`config.mk`:
```
export PLATFORM = asap7
export DESIGN_NAME = status_hit_resolver
export DESIGN_NICKNAME = d
export VERILOG_FILES = /design/src/rtl/status_hit_resolver_pkg.sv /design/src/rtl/status_hit_resolver_victim_selector.sv /design/src/rtl/status_hit_resolver.sv
export VERILOG_INCLUDE_DIRS = /design/src /design/src/rtl
export SDC_FILE = /design/constraint.sdc
export NUM_CORES = 1
export LEC_CHECK = 0
export BUFFER_PORTS_ARGS = -buffer_cell BUFx2_ASAP7_75t_R
export CAP_MARGIN = 20
export CORE_UTILIZATION = 52
export CORNER = TC
export CTS_CLUSTER_DIAMETER = 30
export DETAILED_ROUTE_END_ITERATION = 10
export PLACE_DENSITY = 0.84
export RECOVER_POWER = 25
export SYNTH_ARGS = -nofsm -noshare
export SYNTH_HDL_FRONTEND = slang
export SYNTH_SLANG_ARGS = --single-unit
```
`constraint.sdc`:
```
# times in ps, capacitances in fF
create_clock -name clk -period 390 [get_ports clk]
set_clock_uncertainty 10 [all_clocks]
set_input_delay 97.5 -clock clk [delete_from_list [all_inputs] [get_ports clk]]
set_output_delay 97.5 -clock clk [all_outputs]
set_load 1 [all_outputs]
```
`src/rtl/status_array_params.vh`:
```
// Shared status-array geometry and resolver state encodings.
// Included by every file that needs the slot layout or the FSM codes.
`ifndef STATUS_ARRAY_PARAMS_VH
`define STATUS_ARRAY_PARAMS_VH

`define SA_NUM_BLOCKS        4
`define SA_ADDR_WIDTH        6
`define SA_ROW_WIDTH(tw)     (`SA_NUM_BLOCKS * ((tw) + 1))

`define SA_ST_IDLE           2'd0
`define SA_ST_MISS_WAIT      2'd1
`define SA_ST_UPDATE         2'd2

`endif

```
`src/rtl/status_hit_resolver_pkg.sv`:
```
// Types and helpers shared by the hit resolver and its victim selector.
`include "status_array_params.vh"

package status_hit_resolver_pkg;

    localparam int NUM_BLOCKS = `SA_NUM_BLOCKS;
    localparam int ADDR_WIDTH = `SA_ADDR_WIDTH;

    typedef enum logic [1:0] {
        ST_IDLE      = `SA_ST_IDLE,
        ST_MISS_WAIT = `SA_ST_MISS_WAIT,
        ST_UPDATE    = `SA_ST_UPDATE
    } state_e;

    // Isolates the lowest set bit, giving lowest-index-wins priority.
    function automatic logic [NUM_BLOCKS-1:0] lowest_one(input logic [NUM_BLOCKS-1:0] v);
        return v & (~v + NUM_BLOCKS'(1));
    endfunction

    function automatic logic [NUM_BLOCKS-1:0] rotl1(input logic [NUM_BLOCKS-1:0] v);
        return {v[NUM_BLOCKS-2:0], v[NUM_BLOCKS-1]};
    endfunction

endpackage

```
`src/rtl/status_hit_resolver_victim_selector.sv`:
```
// Miss victim choice: lowest invalid slot first, round-robin pointer when the set is full.
`include "status_array_params.vh"

module victim_selector
    import status_hit_resolver_pkg::*;
(
    input  logic [NUM_BLOCKS-1:0] valid_i,
    input  logic [NUM_BLOCKS-1:0] rr_ptr_i,
    output logic [NUM_BLOCKS-1:0] victim_o,
    output logic                  from_rr_o
);

    always_comb begin
        victim_o  = '0;
        from_rr_o = 1'b0;
        if (&valid_i) begin
            victim_o  = rr_ptr_i;
            from_rr_o = 1'b1;
        end else begin
            victim_o  = lowest_one(~valid_i);
        end
    end

endmodule

```
`src/rtl/status_hit_resolver.sv`:
```
// Resolves status-array lookups into hit/miss, tracks one pending miss and
// writes the refilled slot back into the status array.
//   state     | meaning
//   IDLE      | ready for a lookup
//   MISS_WAIT | miss outstanding, waiting for the refill to finish
//   UPDATE    | one-cycle status write of the refilled slot
`include "status_array_params.vh"

module status_hit_resolver
    import status_hit_resolver_pkg::*;
#(
    parameter  int TAG_WIDTH = 1,
    localparam int ROW_WIDTH = `SA_ROW_WIDTH(TAG_WIDTH)
) (
    input  logic                  clk,
    input  logic                  srst,
    input  logic                  i_halt,
    input  logic [TAG_WIDTH-1:0]  i_tag,
    input  logic [ADDR_WIDTH-1:0] i_addr,
    input  logic [ROW_WIDTH-1:0]  i_data,
    input  logic                  i_valid,
    input  logic                  i_fill_done,
    output logic                  o_valid,
    output logic                  o_hit,
    output logic [NUM_BLOCKS-1:0] o_way,
    output logic [TAG_WIDTH-1:0]  o_tag,
    output logic [ADDR_WIDTH-1:0] o_addr,
    output logic                  o_ready,
    output logic [ADDR_WIDTH-1:0] o_w_addr,
    output logic [ROW_WIDTH-1:0]  o_w_data,
    output logic [NUM_BLOCKS-1:0] o_w_wmask,
    output logic                  o_w_valid
);

    localparam int SLOT_W = TAG_WIDTH + 1;

    state_e                  state_q, state_d;
    logic [NUM_BLOCKS-1:0]   rr_q, rr_d;

    logic                    valid_q;
    logic                    hit_q;
    logic [NUM_BLOCKS-1:0]   way_q;
    logic [TAG_WIDTH-1:0]    tag_q;
    logic [ADDR_WIDTH-1:0]   addr_q;

    logic [TAG_WIDTH-1:0]    miss_tag_q;
    logic [ADDR_WIDTH-1:0]   miss_addr_q;
    logic [NUM_BLOCKS-1:0]   miss_way_q;
    logic                    miss_rr_q;

    logic [NUM_BLOCKS-1:0]   slot_valid;
    logic [NUM_BLOCKS-1:0]   slot_match;
    logic [NUM_BLOCKS-1:0]   hit_way;
    logic [NUM_BLOCKS-1:0]   victim;
    logic                    victim_from_rr;
    logic                    hit;
    logic                    accept;
    logic                    in_update;

    always_comb begin
        slot_valid = '0;
        slot_match = '0;
        for (int k = 0; k < NUM_BLOCKS; k++) begin
            slot_valid[k] = i_data[k*SLOT_W + TAG_WIDTH];
            slot_match[k] = slot_valid[k] && (i_data[k*SLOT_W +: TAG_WIDTH] == i_tag);
        end
    end

    assign hit     = |slot_match;
    assign hit_way = lowest_one(slot_match);

    victim_selector u_victim_selector (
        .valid_i   (slot_valid),
        .rr_ptr_i  (rr_q),
        .victim_o  (victim),
        .from_rr_o (victim_from_rr)
    );

    assign o_ready = (state_q == ST_IDLE) && !srst;
    assign accept  = i_valid && o_ready && !i_halt;

    always_comb begin
        state_d = state_q;
        rr_d    = rr_q;
        case (state_q)
            ST_IDLE: begin
                if (accept && !hit) state_d = ST_MISS_WAIT;
            end
            ST_MISS_WAIT: begin
                if (i_fill_done && !i_halt) state_d = ST_UPDATE;
            end
            ST_UPDATE: begin
                if (!i_halt) begin
                    state_d = ST_IDLE;
                    if (miss_rr_q) rr_d = rotl1(rr_q);
                end
            end
            default: state_d = ST_IDLE;
        endcase
    end

    always_ff @(posedge clk) begin
        if (srst) begin
            state_q     <= ST_IDLE;
            rr_q        <= NUM_BLOCKS'(1);
            valid_q     <= 1'b0;
            hit_q       <= 1'b0;
            way_q       <= '0;
            tag_q       <= '0;
            addr_q      <= '0;
            miss_tag_q  <= '0;
            miss_addr_q <= '0;
            miss_way_q  <= '0;
            miss_rr_q   <= 1'b0;
        end else begin
            state_q <= state_d;
            rr_q    <= rr_d;
            // Result valid is a pulse: a halt never stretches it.
            valid_q <= accept;
            if (accept) begin
                hit_q  <= hit;
                way_q  <= hit ? hit_way : victim;
                tag_q  <= i_tag;
                addr_q <= i_addr;
                if (!hit) begin
                    miss_tag_q  <= i_tag;
                    miss_addr_q <= i_addr;
                    miss_way_q  <= victim;
                    miss_rr_q   <= victim_from_rr;
                end
            end
        end
    end

    assign o_valid = valid_q;
    assign o_hit   = hit_q;
    assign o_way   = way_q;
    assign o_tag   = tag_q;
    assign o_addr  = addr_q;

    // Write row carries the new entry in every slot; the mask picks the victim.
    assign in_update = (state_q == ST_UPDATE) && !srst;
    assign o_w_valid = in_update && !i_halt;
    assign o_w_addr  = in_update ? miss_addr_q : '0;
    assign o_w_wmask = in_update ? miss_way_q : '0;
    assign o_w_data  = in_update ? {NUM_BLOCKS{{1'b1, miss_tag_q}}} : '0;

endmodule

```
After elaboration in Yosys (flattened, before gate mapping)

Cells that the tools add are included.

Bits in registers: 31
Latch bits: 0
Bits in writable memories: 0
Bits in read-only memories: 0
Bits of input ports: 20
Output and inout port bits: 33
Logic and storage cells: 59
Memories: 0

$add $sub $neg: 2
Multipliers: 0
Divide/modulo/power cells: 0
$lt $le $gt $ge: 0
Equal/unequal tests: 9
Shift operators: 0
Muxes and demuxes: 10
Bitwise operators: 7
Reduce and logical (&&, ||, !) cells: 20

Operator list:

| cell                                                             | number |
|---|---|
| 4-bit 2-to-1 mux                                                 | 3 |
| 4-bit inverter                                                   | 3 |
| 1-bit logical AND                                                | 11 |
| 4-bit by 1-bit adder with 4-bit output (second input constant)   | 2 |
| 4-bit bitwise AND                                                | 2 |
| 8-bit 2-to-1 mux                                                 | 1 |
| 2-bit 2-to-1 mux                                                 | 3 |
| 6-bit 2-to-1 mux                                                 | 1 |
| 2-bit one-hot mux with 3 select lines                            | 1 |
| 3-bit AND reduction                                              | 2 |
| 1-bit == test                                                    | 4 |
| 2-bit != test (second input constant)                            | 2 |
| 4-bit AND reduction                                              | 1 |
| 4-bit OR reduction                                               | 1 |
| 1-bit logical NOT                                                | 3 |
| 2-bit by 1-bit == test with 1-bit output (second input constant) | 1 |
| 2-bit == test (second input constant)                            | 1 |
| 2-bit logical NOT                                                | 1 |
| 2-bit by 1-bit != test with 1-bit output (second input constant) | 1 |
| 1-bit inverter                                                   | 2 |
| 2-bit AND reduction                                              | 1 |
| 1-bit 2-to-1 mux                                                 | 1 |

Depth between registers and ports, before layout

Gate-level depths: netlist of run 1.

Depth in word-level cells: 7
Depth in mapped cells: 7
Mapped depth without buffers: 6

By module

From an unflattened synthesis of run 1, not the netlist that was laid out.

Cells, all modules: 184
Area, all modules: 22.934 um2

Modules (own cells, without submodules):

| module              | instances | cells an instance | area an instance (um2) | seq. area each (um2) |
|---|---|---|---|---|
| status_hit_resolver | 1         | 171               | 21.841                 | 9.040 |
| victim_selector     | 1         | 13                | 1.094                  | 0.000 |

Worst setup path after synthesis of run 1

No wires, ideal clock.

Path kind: input to output
Start: in srst
End: out o_w_data[2]
Arrival: 249.0 ps
Data required time: 282.5 ps
Slack: 33.5 ps
Stages on the path: 5
Path buffers: 3
Cell sequence: BUFx6f OR3x1 BUFx2 NOR2x1 BUFx2

Word-level cells in the longest chain between the ends: 3

RTL lines:

| item               | line                       | source |
|---|---|---|
| start: declaration | status_hit_resolver.sv:16  | `input logic srst,` |
| 1-bit logical NOT  | status_hit_resolver.sv:142 | `assign in_update = (state_q == ST_UPDATE) && !srst;` |
| 1-bit logical AND  | status_hit_resolver.sv:142 |  |
| 8-bit 2-to-1 mux   | status_hit_resolver.sv:146 | `assign o_w_data = in_update ? {NUM_BLOCKS{{1'b1, miss_tag_q}}} : '0;` |
| end: declaration   | status_hit_resolver.sv:30  | `output logic [ROW_WIDTH-1:0] o_w_data,` |

No other way between the ends.

Worst setup path in the final report of run 1

Start: reg state_q[0]
End: out o_w_addr[3]

Word-level cells in the longest chain between the ends: 3

RTL lines:

| item                     | line                       | source |
|---|---|---|
| start: declaration       | status_hit_resolver.sv:37  | `state_e state_q, state_d;` |
| start signal: assignment | status_hit_resolver.sv:116 | `state_q <= state_d;` |
| 2-bit == test            | status_hit_resolver.sv:142 |  |
| 1-bit logical AND        | status_hit_resolver.sv:142 |  |
| 6-bit 2-to-1 mux         | status_hit_resolver.sv:144 | `assign o_w_addr = in_update ? miss_addr_q : '0;` |
| end: declaration         | status_hit_resolver.sv:29  | `output logic [ADDR_WIDTH-1:0] o_w_addr,` |

No other way between the ends.

==> flow_metrics.py, run 1 <==
metrics = {
    "sta": {
        "hold_violations": 0,
        "maxSlewViolCount": 0,
        "maxSlewHeadroom_pct": 75.51,
        "post-route-period-util_pct": 94.03,
        "holdWs_ps": 50.42,
        "fmax_mhz": 2727,
        "fin_crit_ps": 366.7,
        "rsz0062_at_grt": "false",
        "max_slew.worst_pin.slew_ps": 78.37,
        "finalSetupTns_ps": 0,
        "setup_violations": 0,
    },
    "final_layout": {
        "layout_common_cells": "BUFx2 (59), INVx1 (32), DFFHQNx1 (31)",
        "area_delta_synth_final_pct": 24.16,
        "fillers": 239,
        "design_area_um2": 28.10,
        "finish.net_count": 250,
        "drive_gt1_share_pct": 43.72,
        "final_common_cell": "BUFx2",
        "n_antenna_cell": 0,
        "final_util_pct": 66.36,
    },
    "global_routing": {
        "grt_overflow": 0,
        "grt_max_degree": 27,
        "grt_pass1_vias": 1619,
        "grt_usage_pct": 7.211,
        "grt_pass1_wl_um": 700,
    },
    "cts": {
        "cts_made_buffers": 5,
        "clkLatencyLatePin_ps": 50,
        "cts_setup_buffers": 0,
        "clockBufferDepth": 2,
        "root_buffer": "BUFx2",
        "cts_htree_levels": 2,
        "clock_sinks": 31,
        "cts_hold_buffers": 0,
        "clkTransAtPathRegs_ps": 30,
        "cts_tree": "done",
        "cts_resized": 0,
    },
    "die": {
        "die_y_um": 8.596,
        "die_x_um": 8.596,
        "start_util_pct": 53.44,
        "io_pins": 53,
        "core_area_um2": 42.34,
        "std_cell_rows": 24,
        "die_area_um2": 73.89,
    },
    "synthesis": {
        "avgSynthCellArea_um2": 0.1250,
        "syn_inst": 181,
        "yosys_register_bits": 31,
        "ys_seq_area_share_pct": 39.95,
        "synth_warnings": 1,
        "ys_types": 29,
        "syn_area_um2": 22.63,
        "syn_nets": 201,
    },
    "pwr": {
        "pwr-share-comb_pct": 12.0,
        "p_per_area_nw_per_um2": 7395,
        "seq_power_share_pct": 47.5,
        "p_leak_nw": 26.03,
        "switchingPower_mw": 0.04660,
        "p_total_mw": 0.2078,
        "pwr-share-clk_pct": 40.5,
        "switching_share_pct": 22.43,
        "ir_drop_v": 0.001994,
        "p_int_mw": 0.1611,
    },
    "placement": {
        "place_area_um2": 27.02,
        "gp_congestion": 0.4941,
        "port_buffers": 52,
        "hpwl_um": 324.7,
    },
    "critical_path": {
        "required_ps": 283,
        "slowest_delay_ps": 67,
        "end_kind": "output pin",
        "arrival_ps": 259,
        "cpMaxStageDelayCell": "DFFHQNx1",
        "crit_fanout": 8,
        "critPathKind": "flop to output pin",
        "start_kind": "flop",
        "cp_cell_sequence": "INVx1, OR3x2, BUFx6f, NOR2x1, BUFx2",
    },
    "detailed_routing": {
        "wirelength_um": 415,
        "post_drt_wl_per_cell_um": 1.487,
        "drtPass1Iterations": 2,
        "dr.first_iter.drc_count": 23,
        "ant_nets": 0,
        "vias": 1708,
        "vias_per_cell": 6.122,
        "route.detailed.drc": 0,
    },
    "flow_run": {
        "maxCapViolCount": 0,
    },
    "status": {
        "status": "finished, final reports clean",
    },
    "min_path": {
        "hold_path.class": "flop to flop",
    },
}
-- layer usage --
layer / routed length, um / vias up / share of wire, % / global-route usage (%)
M1: - / 703 / - / -
M2: 170 / 879 / 41 / 16.26
M3: 176 / 95 / 42 / 12.07
M4: 45 / 31 / 11 / 3.950
M5: 22 / 0 / 5.3 / 3.276
M6: 0 / 0 / 0 / 0
M7: 0 / - / 0 / 0
-- power by group through the flow --
stage,combinational (mW),clock [mW],sequential (mW)
final,0.0249,0.0842,0.0986
after global routing,0.0262,0.0879,0.0987
after global placement,0.0248,0,0.103
after detailed placement,0.0249,0,0.103
after CTS,0.0250,0.0848,0.0986
after floorplan,0.0165,0,0.103
-- Yosys cell counts, drive strengths merged --
cell type / n / share of area, %
AND2: 1 / 0.39
AO32: 1 / 0.52
NAND2: 16 / 6.2
AND4: 4 / 1.8
NOR2: 15 / 5.8
AOI21: 1 / 0.52
AO22: 1 / 0.58
AND3: 5 / 1.9
OA21: 3 / 1.4
OAI21: 2 / 1.0
AO221: 6 / 3.9
XNOR2: 3 / 2.1
OAI22: 1 / 0.64
OA211: 19 / 9.8
OR4: 1 / 0.45
AOI221: 2 / 1.8
BUF: 16 / 6.1
AND5: 1 / 0.52
XOR2: 1 / 0.71
AO33: 1 / 0.64
DFFHQN: 31 / 40
INV: 32 / 6.2
OR3: 4 / 1.5
AO21: 7 / 2.7
OR5: 1 / 0.52
OR2: 6 / 2.3
-- cell type report --
class	instances	area [um2]	area share (%)
tap	48	1.400	4.982
inverter	32	1.400	4.982
timing repair buffer	58	4.359	15.52
sequential	31	9.040	32.17
clock buffer	8	1.079	3.840
multi-input combinational	102	10.82	38.51
-- stage by stage --
stage / std cells / worst slack (ps)
2_1_floorplan: 181 / 33.53
3_3_place_gp: 271 / 35.70
3_5_place_dp: 271 / 35.06
4_1_cts: 279 / 10.02
5_1_grt: 279 / 11.35
6_report: 279 / 23.27
-- kinds of logic after synthesis --
kind of cell              share of synthesized area (%)
AOI/OAI and AO/OA                                 23.45
xor gates and xnor gates                          2.835
buffers and inverters                             12.31
DFF                                               39.95
and+or+nand+nor                                   21.46
-- path summary, 6_finish.rpt --
path	from	slack (ps)	end	cells past startpoint
setup / recovery	state_q[0]	23	o_w_addr[3]	5
hold / removal	o_way[0]	50	o_way[0]	1
setup reg to reg	state_q[0]	82	miss_addr_q[0]	6
hold reg to reg	o_way[0]	50	o_way[0]	1
-- worst max-delay path: cells and delay by family, from the launching register on --
family	cells	cell delay (ps)
buffers and inverters	3	74
AND/OR/NAND/NOR	2	66
flip-flops	1	67
-- state kept, by name, indices dropped and copies added, names as in the netlist, 2 cells and up --
| name | count |
|---|---|
| miss_addr_q | 6 |
| miss_way_q | 4 |
| o_addr | 6 |
| o_way | 4 |
| rr_q | 4 |
| state_q | 2 |
No activity file was read; power rests on OpenSTA's default activity.
==> run 2: changes to the inputs <==
--- a/config.mk
+++ b/config.mk
@@ -8,11 +8,12 @@
 export LEC_CHECK = 0
 export BUFFER_PORTS_ARGS = -buffer_cell BUFx2_ASAP7_75t_R
 export CAP_MARGIN = 20
-export CORE_UTILIZATION = 52
+export CORE_UTILIZATION = 54
 export CORNER = TC
+export CTS_BUF_LIST = BUFx8_ASAP7_75t_R
 export CTS_CLUSTER_DIAMETER = 30
 export DETAILED_ROUTE_END_ITERATION = 10
-export PLACE_DENSITY = 0.84
+export PLACE_DENSITY = 0.86
 export RECOVER_POWER = 25
 export SYNTH_ARGS = -nofsm -noshare
 export SYNTH_HDL_FRONTEND = slang
==> flow_metrics.py, run 2 (synthesis gave the netlist of run 1 again) <==
metrics = {
    "cts": {
        "cts_htree_levels": 2,
        "cts_made_buffers": 5,
        "clkTransAtPathRegs_ps": 14,
        "clockBufferDepth": 2,
        "cts_setup_buffers": 0,
        "cts_tree": "done",
        "cts_resized": 0,
        "clock_sinks": 31,
        "cts_hold_buffers": 0,
        "root_buffer": "BUFx8",
        "clkLatencyLatePin_ps": 46,
    },
    "sta": {
        "max_slew.worst_pin.slew_ps": 86.54,
        "fin_crit_ps": 377.4,
        "worst_slack_ps": 12.57,
        "maxSlewHeadroom_pct": 72.96,
        "setup_violations": 0,
        "post-route-period-util_pct": 96.78,
        "holdWs_ps": 54.33,
        "maxSlewViolCount": 0,
        "fmax_mhz": 2649,
        "finalSetupTns_ps": 0,
        "hold_violations": 0,
        "rsz0062_at_grt": "false",
    },
    "status": {
        "status": "finished, final reports clean",
    },
    "critical_path": {
        "r2r_end": "miss_addr_q[4]",
        "ff2ff_setup_slack_ps": 90,
        "start_kind": "flop",
        "critPathKind": "flop to output pin",
        "crit_start": "state_q[0]",
        "crit_path_end": "o_w_addr[1]",
        "r2r_cells": 6,
        "reg2reg_from": "state_q[0]",
        "arrival_ps": 270,
        "crit_fanout": 9,
        "required_ps": 283,
        "end_kind": "output pin",
    },
    "die": {
        "core_area_um2": 39.91,
        "io_pins": 53,
        "die_x_um": 8.473,
        "std_cell_rows": 23,
        "die_area_um2": 71.79,
        "die_y_um": 8.473,
        "start_util_pct": 56.70,
    },
    "global_routing": {
        "grt_max_degree": 27,
        "grt_pass1_vias": 1640,
        "grt_usage_pct": 7.950,
        "grt_pass1_wl_um": 703,
        "grt_overflow": 0,
    },
    "final_layout": {
        "drive_gt1_share_pct": 43.10,
        "final_common_cell": "BUFx2",
        "layout_common_cells": "BUFx2 (54), INVx1 (33), DFFHQNx1 (31)",
        "regArea_um2": 9.040,
        "n_antenna_cell": 0,
        "fillers": 196,
        "multi_input_area_um2": 10.80,
        "finish.net_count": 251,
        "area_delta_synth_final_pct": 24.74,
        "final_util_pct": 70.73,
    },
    "min_path": {
        "hold_path_depth": 1,
        "hold_path.class": "flop to flop",
    },
    "pwr": {
        "p_leak_nw": 26.16,
        "p_total_mw": 0.2182,
        "ir_drop_v": 0.002889,
        "p_per_area_nw_per_um2": 7730,
    },
    "placement": {
        "port_buffers": 52,
        "dp_slack_ps": 32.55,
        "hpwl_um": 326.6,
        "gp_congestion": 0.5021,
    },
    "detailed_routing": {
        "wl_m4_um": 59,
        "vias_per_cell": 6.126,
        "highest_layer": "M5",
        "wl_m3_um": 191,
        "ant_nets": 0,
        "route.layer.m2.wl_um": 156,
        "post_drt_wl_per_cell_um": 1.547,
        "vias": 1703,
        "wirelength_um": 430,
        "drtPass1Iterations": 4,
        "route.detailed.drc": 0,
        "dr.first_iter.drc_count": 35,
    },
    "flow_run": {
        "maxCapViolCount": 0,
    },
}
## run 2: changes by cell type in the layout (fill, tap and decap cells not counted)
cell / previous run / this run
BUFx6f: 1 / 0
OR3x1: 3 / 4
BUFx3: 4 / 5
BUFx24: 1 / 0
BUFx8: 0 / 7
INVx1: 32 / 33
OR3x2: 1 / 0
BUFx10: 1 / 0
BUFx2: 59 / 54
## run 2: how the worst min path moves through the flow
stage | start | to | slack [ps]
2_1_floorplan | o_way[0] | o_way[0] | 48
3_3_place_gp | o_way[0] | o_way[0] | 54
3_5_place_dp | o_way[0] | o_way[0] | 53
4_1_cts | o_way[0] | o_way[0] | 54
5_1_grt | o_way[0] | o_way[0] | 59
6_report | o_way[0] | o_way[0] | 54
## run 2: worst max-delay path, cell delays in order (launching register included)
cell	delay, ps
DFFHQNx1	60
INVx1	25
OR3x1	63
BUFx3	41
NOR2x1	12
BUFx2	20
## run 2: area by class of cell
| cell class | instances | share of cell area, % |
|---|---|---|
| Multi-Input combinational cell | 102 | 38.27 |
| Sequential cell | 31 | 32.02 |
| Timing Repair Buffer | 59 | 15.50 |
| Inverter | 32 | 4.959 |
| Tap cell | 46 | 4.752 |
| Clock buffer | 7 | 4.339 |
| Clock inverter | 1 | 0.1550 |
## run 2: routing by layer
| layer | vias up | global-route usage [%] |
|---|---|---|
| M7 | - | 0 |
| M2 | 845 | 17.16 |
| M6 | 0 | 0 |
| M5 | 0 | 3.313 |
| M4 | 31 | 4.467 |
| M3 | 122 | 14.36 |
| M1 | 705 | - |
## run 2: power breakdown
part,switching (mW),leakage [nW],internal [mW]
Combinational,0.0125,17.6,0.0124
Clock,0.0322,1.70,0.0610
Sequential,0.00138,6.83,0.0987
## run 2: stage by stage
stage	instances	cell area, um2
after floorplan	181	22.63
after global placement	270	26.99
after detailed placement	270	26.99
after CTS	278	28.26
after global routing	278	28.23
final	278	28.23
==> run 3: changes to the inputs <==
--- a/config.mk
+++ b/config.mk
@@ -14,7 +14,7 @@
 export CTS_CLUSTER_DIAMETER = 30
 export DETAILED_ROUTE_END_ITERATION = 10
 export PLACE_DENSITY = 0.86
-export RECOVER_POWER = 25
+export RECOVER_POWER = 100
 export SYNTH_ARGS = -nofsm -noshare
 export SYNTH_HDL_FRONTEND = slang
 export SYNTH_SLANG_ARGS = --single-unit
==> constraint.sdc (replaced) <==
# times in ps, capacitances in fF
create_clock -name clk -period 390 [get_ports clk]
set_clock_uncertainty 10 [all_clocks]
set_input_delay 78 -clock clk [delete_from_list [all_inputs] [get_ports clk]]
set_output_delay 78 -clock clk [all_outputs]
set_load 1 [all_outputs]
==> flow_metrics.py, run 3 (synthesis gave the netlist of run 1 again) <==
metrics = {
    "min_path": {
        "hold_path.class": "input port to flop",
    },
    "die": {
        "start_util_pct": 56.70,
        "io_pins": 53,
        "core_area_um2": 39.91,
        "die_y_um": 8.473,
        "die_area_um2": 71.79,
        "die_x_um": 8.473,
        "std_cell_rows": 23,
    },
    "critical_path": {
        "start_kind": "flop",
        "crit_start": "state_q[0]",
        "r2r_end": "miss_addr_q[5]",
        "end_kind": "output pin",
        "arrival_ps": 278,
        "r2r_cells": 6,
        "reg2reg_from": "state_q[0]",
        "ff2ff_setup_slack_ps": 79,
        "required_ps": 302,
        "critPathKind": "flop to output pin",
        "crit_path_end": "o_w_addr[0]",
        "crit_fanout": 9,
    },
    "detailed_routing": {
        "route.detailed.drc": 0,
        "vias_per_cell": 6.196,
        "drtPass1Iterations": 4,
        "post_drt_wl_per_cell_um": 1.533,
        "ant_nets": 0,
        "vias": 1710,
        "wirelength_um": 423,
        "dr.first_iter.drc_count": 40,
    },
    "sta": {
        "hold_violations": 0,
        "maxSlewViolCount": 0,
        "rsz0062_at_grt": "false",
        "post-route-period-util_pct": 93.93,
        "fmax_mhz": 2730,
        "fin_crit_ps": 366.3,
        "maxSlewHeadroom_pct": 73.34,
        "finalSetupTns_ps": 0,
        "setup_violations": 0,
        "max_slew.worst_pin.slew_ps": 85.31,
    },
    "cts": {
        "cts_hold_buffers": 0,
        "clkTransAtPathRegs_ps": 14,
        "cts_made_buffers": 5,
        "cts_resized": 0,
        "clkLatencyLatePin_ps": 46,
        "cts_setup_buffers": 0,
        "clock_sinks": 31,
        "cts_tree": "done",
        "clockBufferDepth": 2,
        "cts_htree_levels": 2,
        "root_buffer": "BUFx8",
    },
    "pwr": {
        "p_leak_nw": 25.44,
        "p_per_area_nw_per_um2": 7419,
        "p_total_mw": 0.2066,
        "ir_drop_v": 0.002939,
    },
    "final_layout": {
        "layout_common_cells": "BUFx2 (57), INVx1 (32), DFFHQNx1 (31)",
        "fillers": 219,
        "final_common_cell": "BUFx2",
        "finish.net_count": 249,
        "n_antenna_cell": 0,
        "area_delta_synth_final_pct": 23.07,
        "drive_gt1_share_pct": 43.04,
    },
    "global_routing": {
        "grt_overflow": 0,
        "grt_pass1_vias": 1665,
        "grt_max_degree": 21,
        "grt_pass1_wl_um": 709,
        "grt_usage_pct": 7.868,
    },
    "status": {
        "status": "finished, final reports clean",
    },
    "placement": {
        "port_buffers": 52,
        "gp_congestion": 0.4889,
        "hpwl_um": 341.5,
    },
    "flow_run": {
        "maxCapViolCount": 0,
    },
}
-- run 3: worst min-delay path by stage --
stage                          from        endpoint  slack, ps  cells past startpoint
after detailed placement   o_way[0]        o_way[0]         51                      1
final                          srst        o_way[0]         52                      2
after CTS                      srst        o_way[0]         52                      2
after global placement     o_way[0]        o_way[0]         52                      1
after global routing      i_addr[2]  miss_addr_q[2]         53                      2
after floorplan            o_way[0]        o_way[0]         48                      1
-- run 3: critical path: stages (launching register included) --
cell and delay [ps]:
DFFHQNx1 62, INVx1 25, OR3x1 64, BUFx2 46, NOR2x1 13, BUFx2 20
-- run 3: per-layer routing --
| metal | routed length, um | GRT usage, % | up-vias | part of all wire, % |
|---|---|---|---|---|
| M4 | 54 | 4.288 | 30 | 13 |
| M1 | - | - | 701 | - |
| M3 | 191 | 15.05 | 126 | 45 |
| M7 | 0 | 0 | - | 0 |
| M6 | 0 | 0 | 0 | 0 |
| M2 | 156 | 16.22 | 853 | 37 |
| M5 | 21 | 3.188 | 0 | 5.0 |
-- run 3: through the flow --
stage          instances  hold slack, ps  instance area [um2]  utilization (%)  setup slack (ps)
2_1_floorplan        181           48.09                22.63                -             72.53
3_3_place_gp         268           51.61                26.81            67.19             57.05
3_5_place_dp         268           51.16                26.81            67.19             52.15
4_1_cts              276           52.18                27.92            69.97             27.01
5_1_grt              276           53.47                27.85            69.78             12.85
6_report             276           52.28                27.85            69.78             23.67
-- run 3: area by class of cell --
type | instances | area (um2) | share of cell area, %
Timing Repair Buffer | 57 | 4.155 | 14.92
Tap cell | 46 | 1.341 | 4.817
Sequential cell | 31 | 9.040 | 32.46
Clock buffer | 5 | 0.8748 | 3.141
Clock inverter | 3 | 0.2333 | 0.8377
Inverter | 32 | 1.400 | 5.026
Multi-Input combinational cell | 102 | 10.80 | 38.80
-- run 3: power breakdown --
group	switching (mW)	internal [mW]	total [mW]	leakage, nW
Clock	0.0356	0.0466	0.0822	1.45
Sequential	0.00139	0.0986	0.100	6.83
Combinational	0.0125	0.0119	0.0245	17.2
Total	0.0495	0.157	0.207	25.4
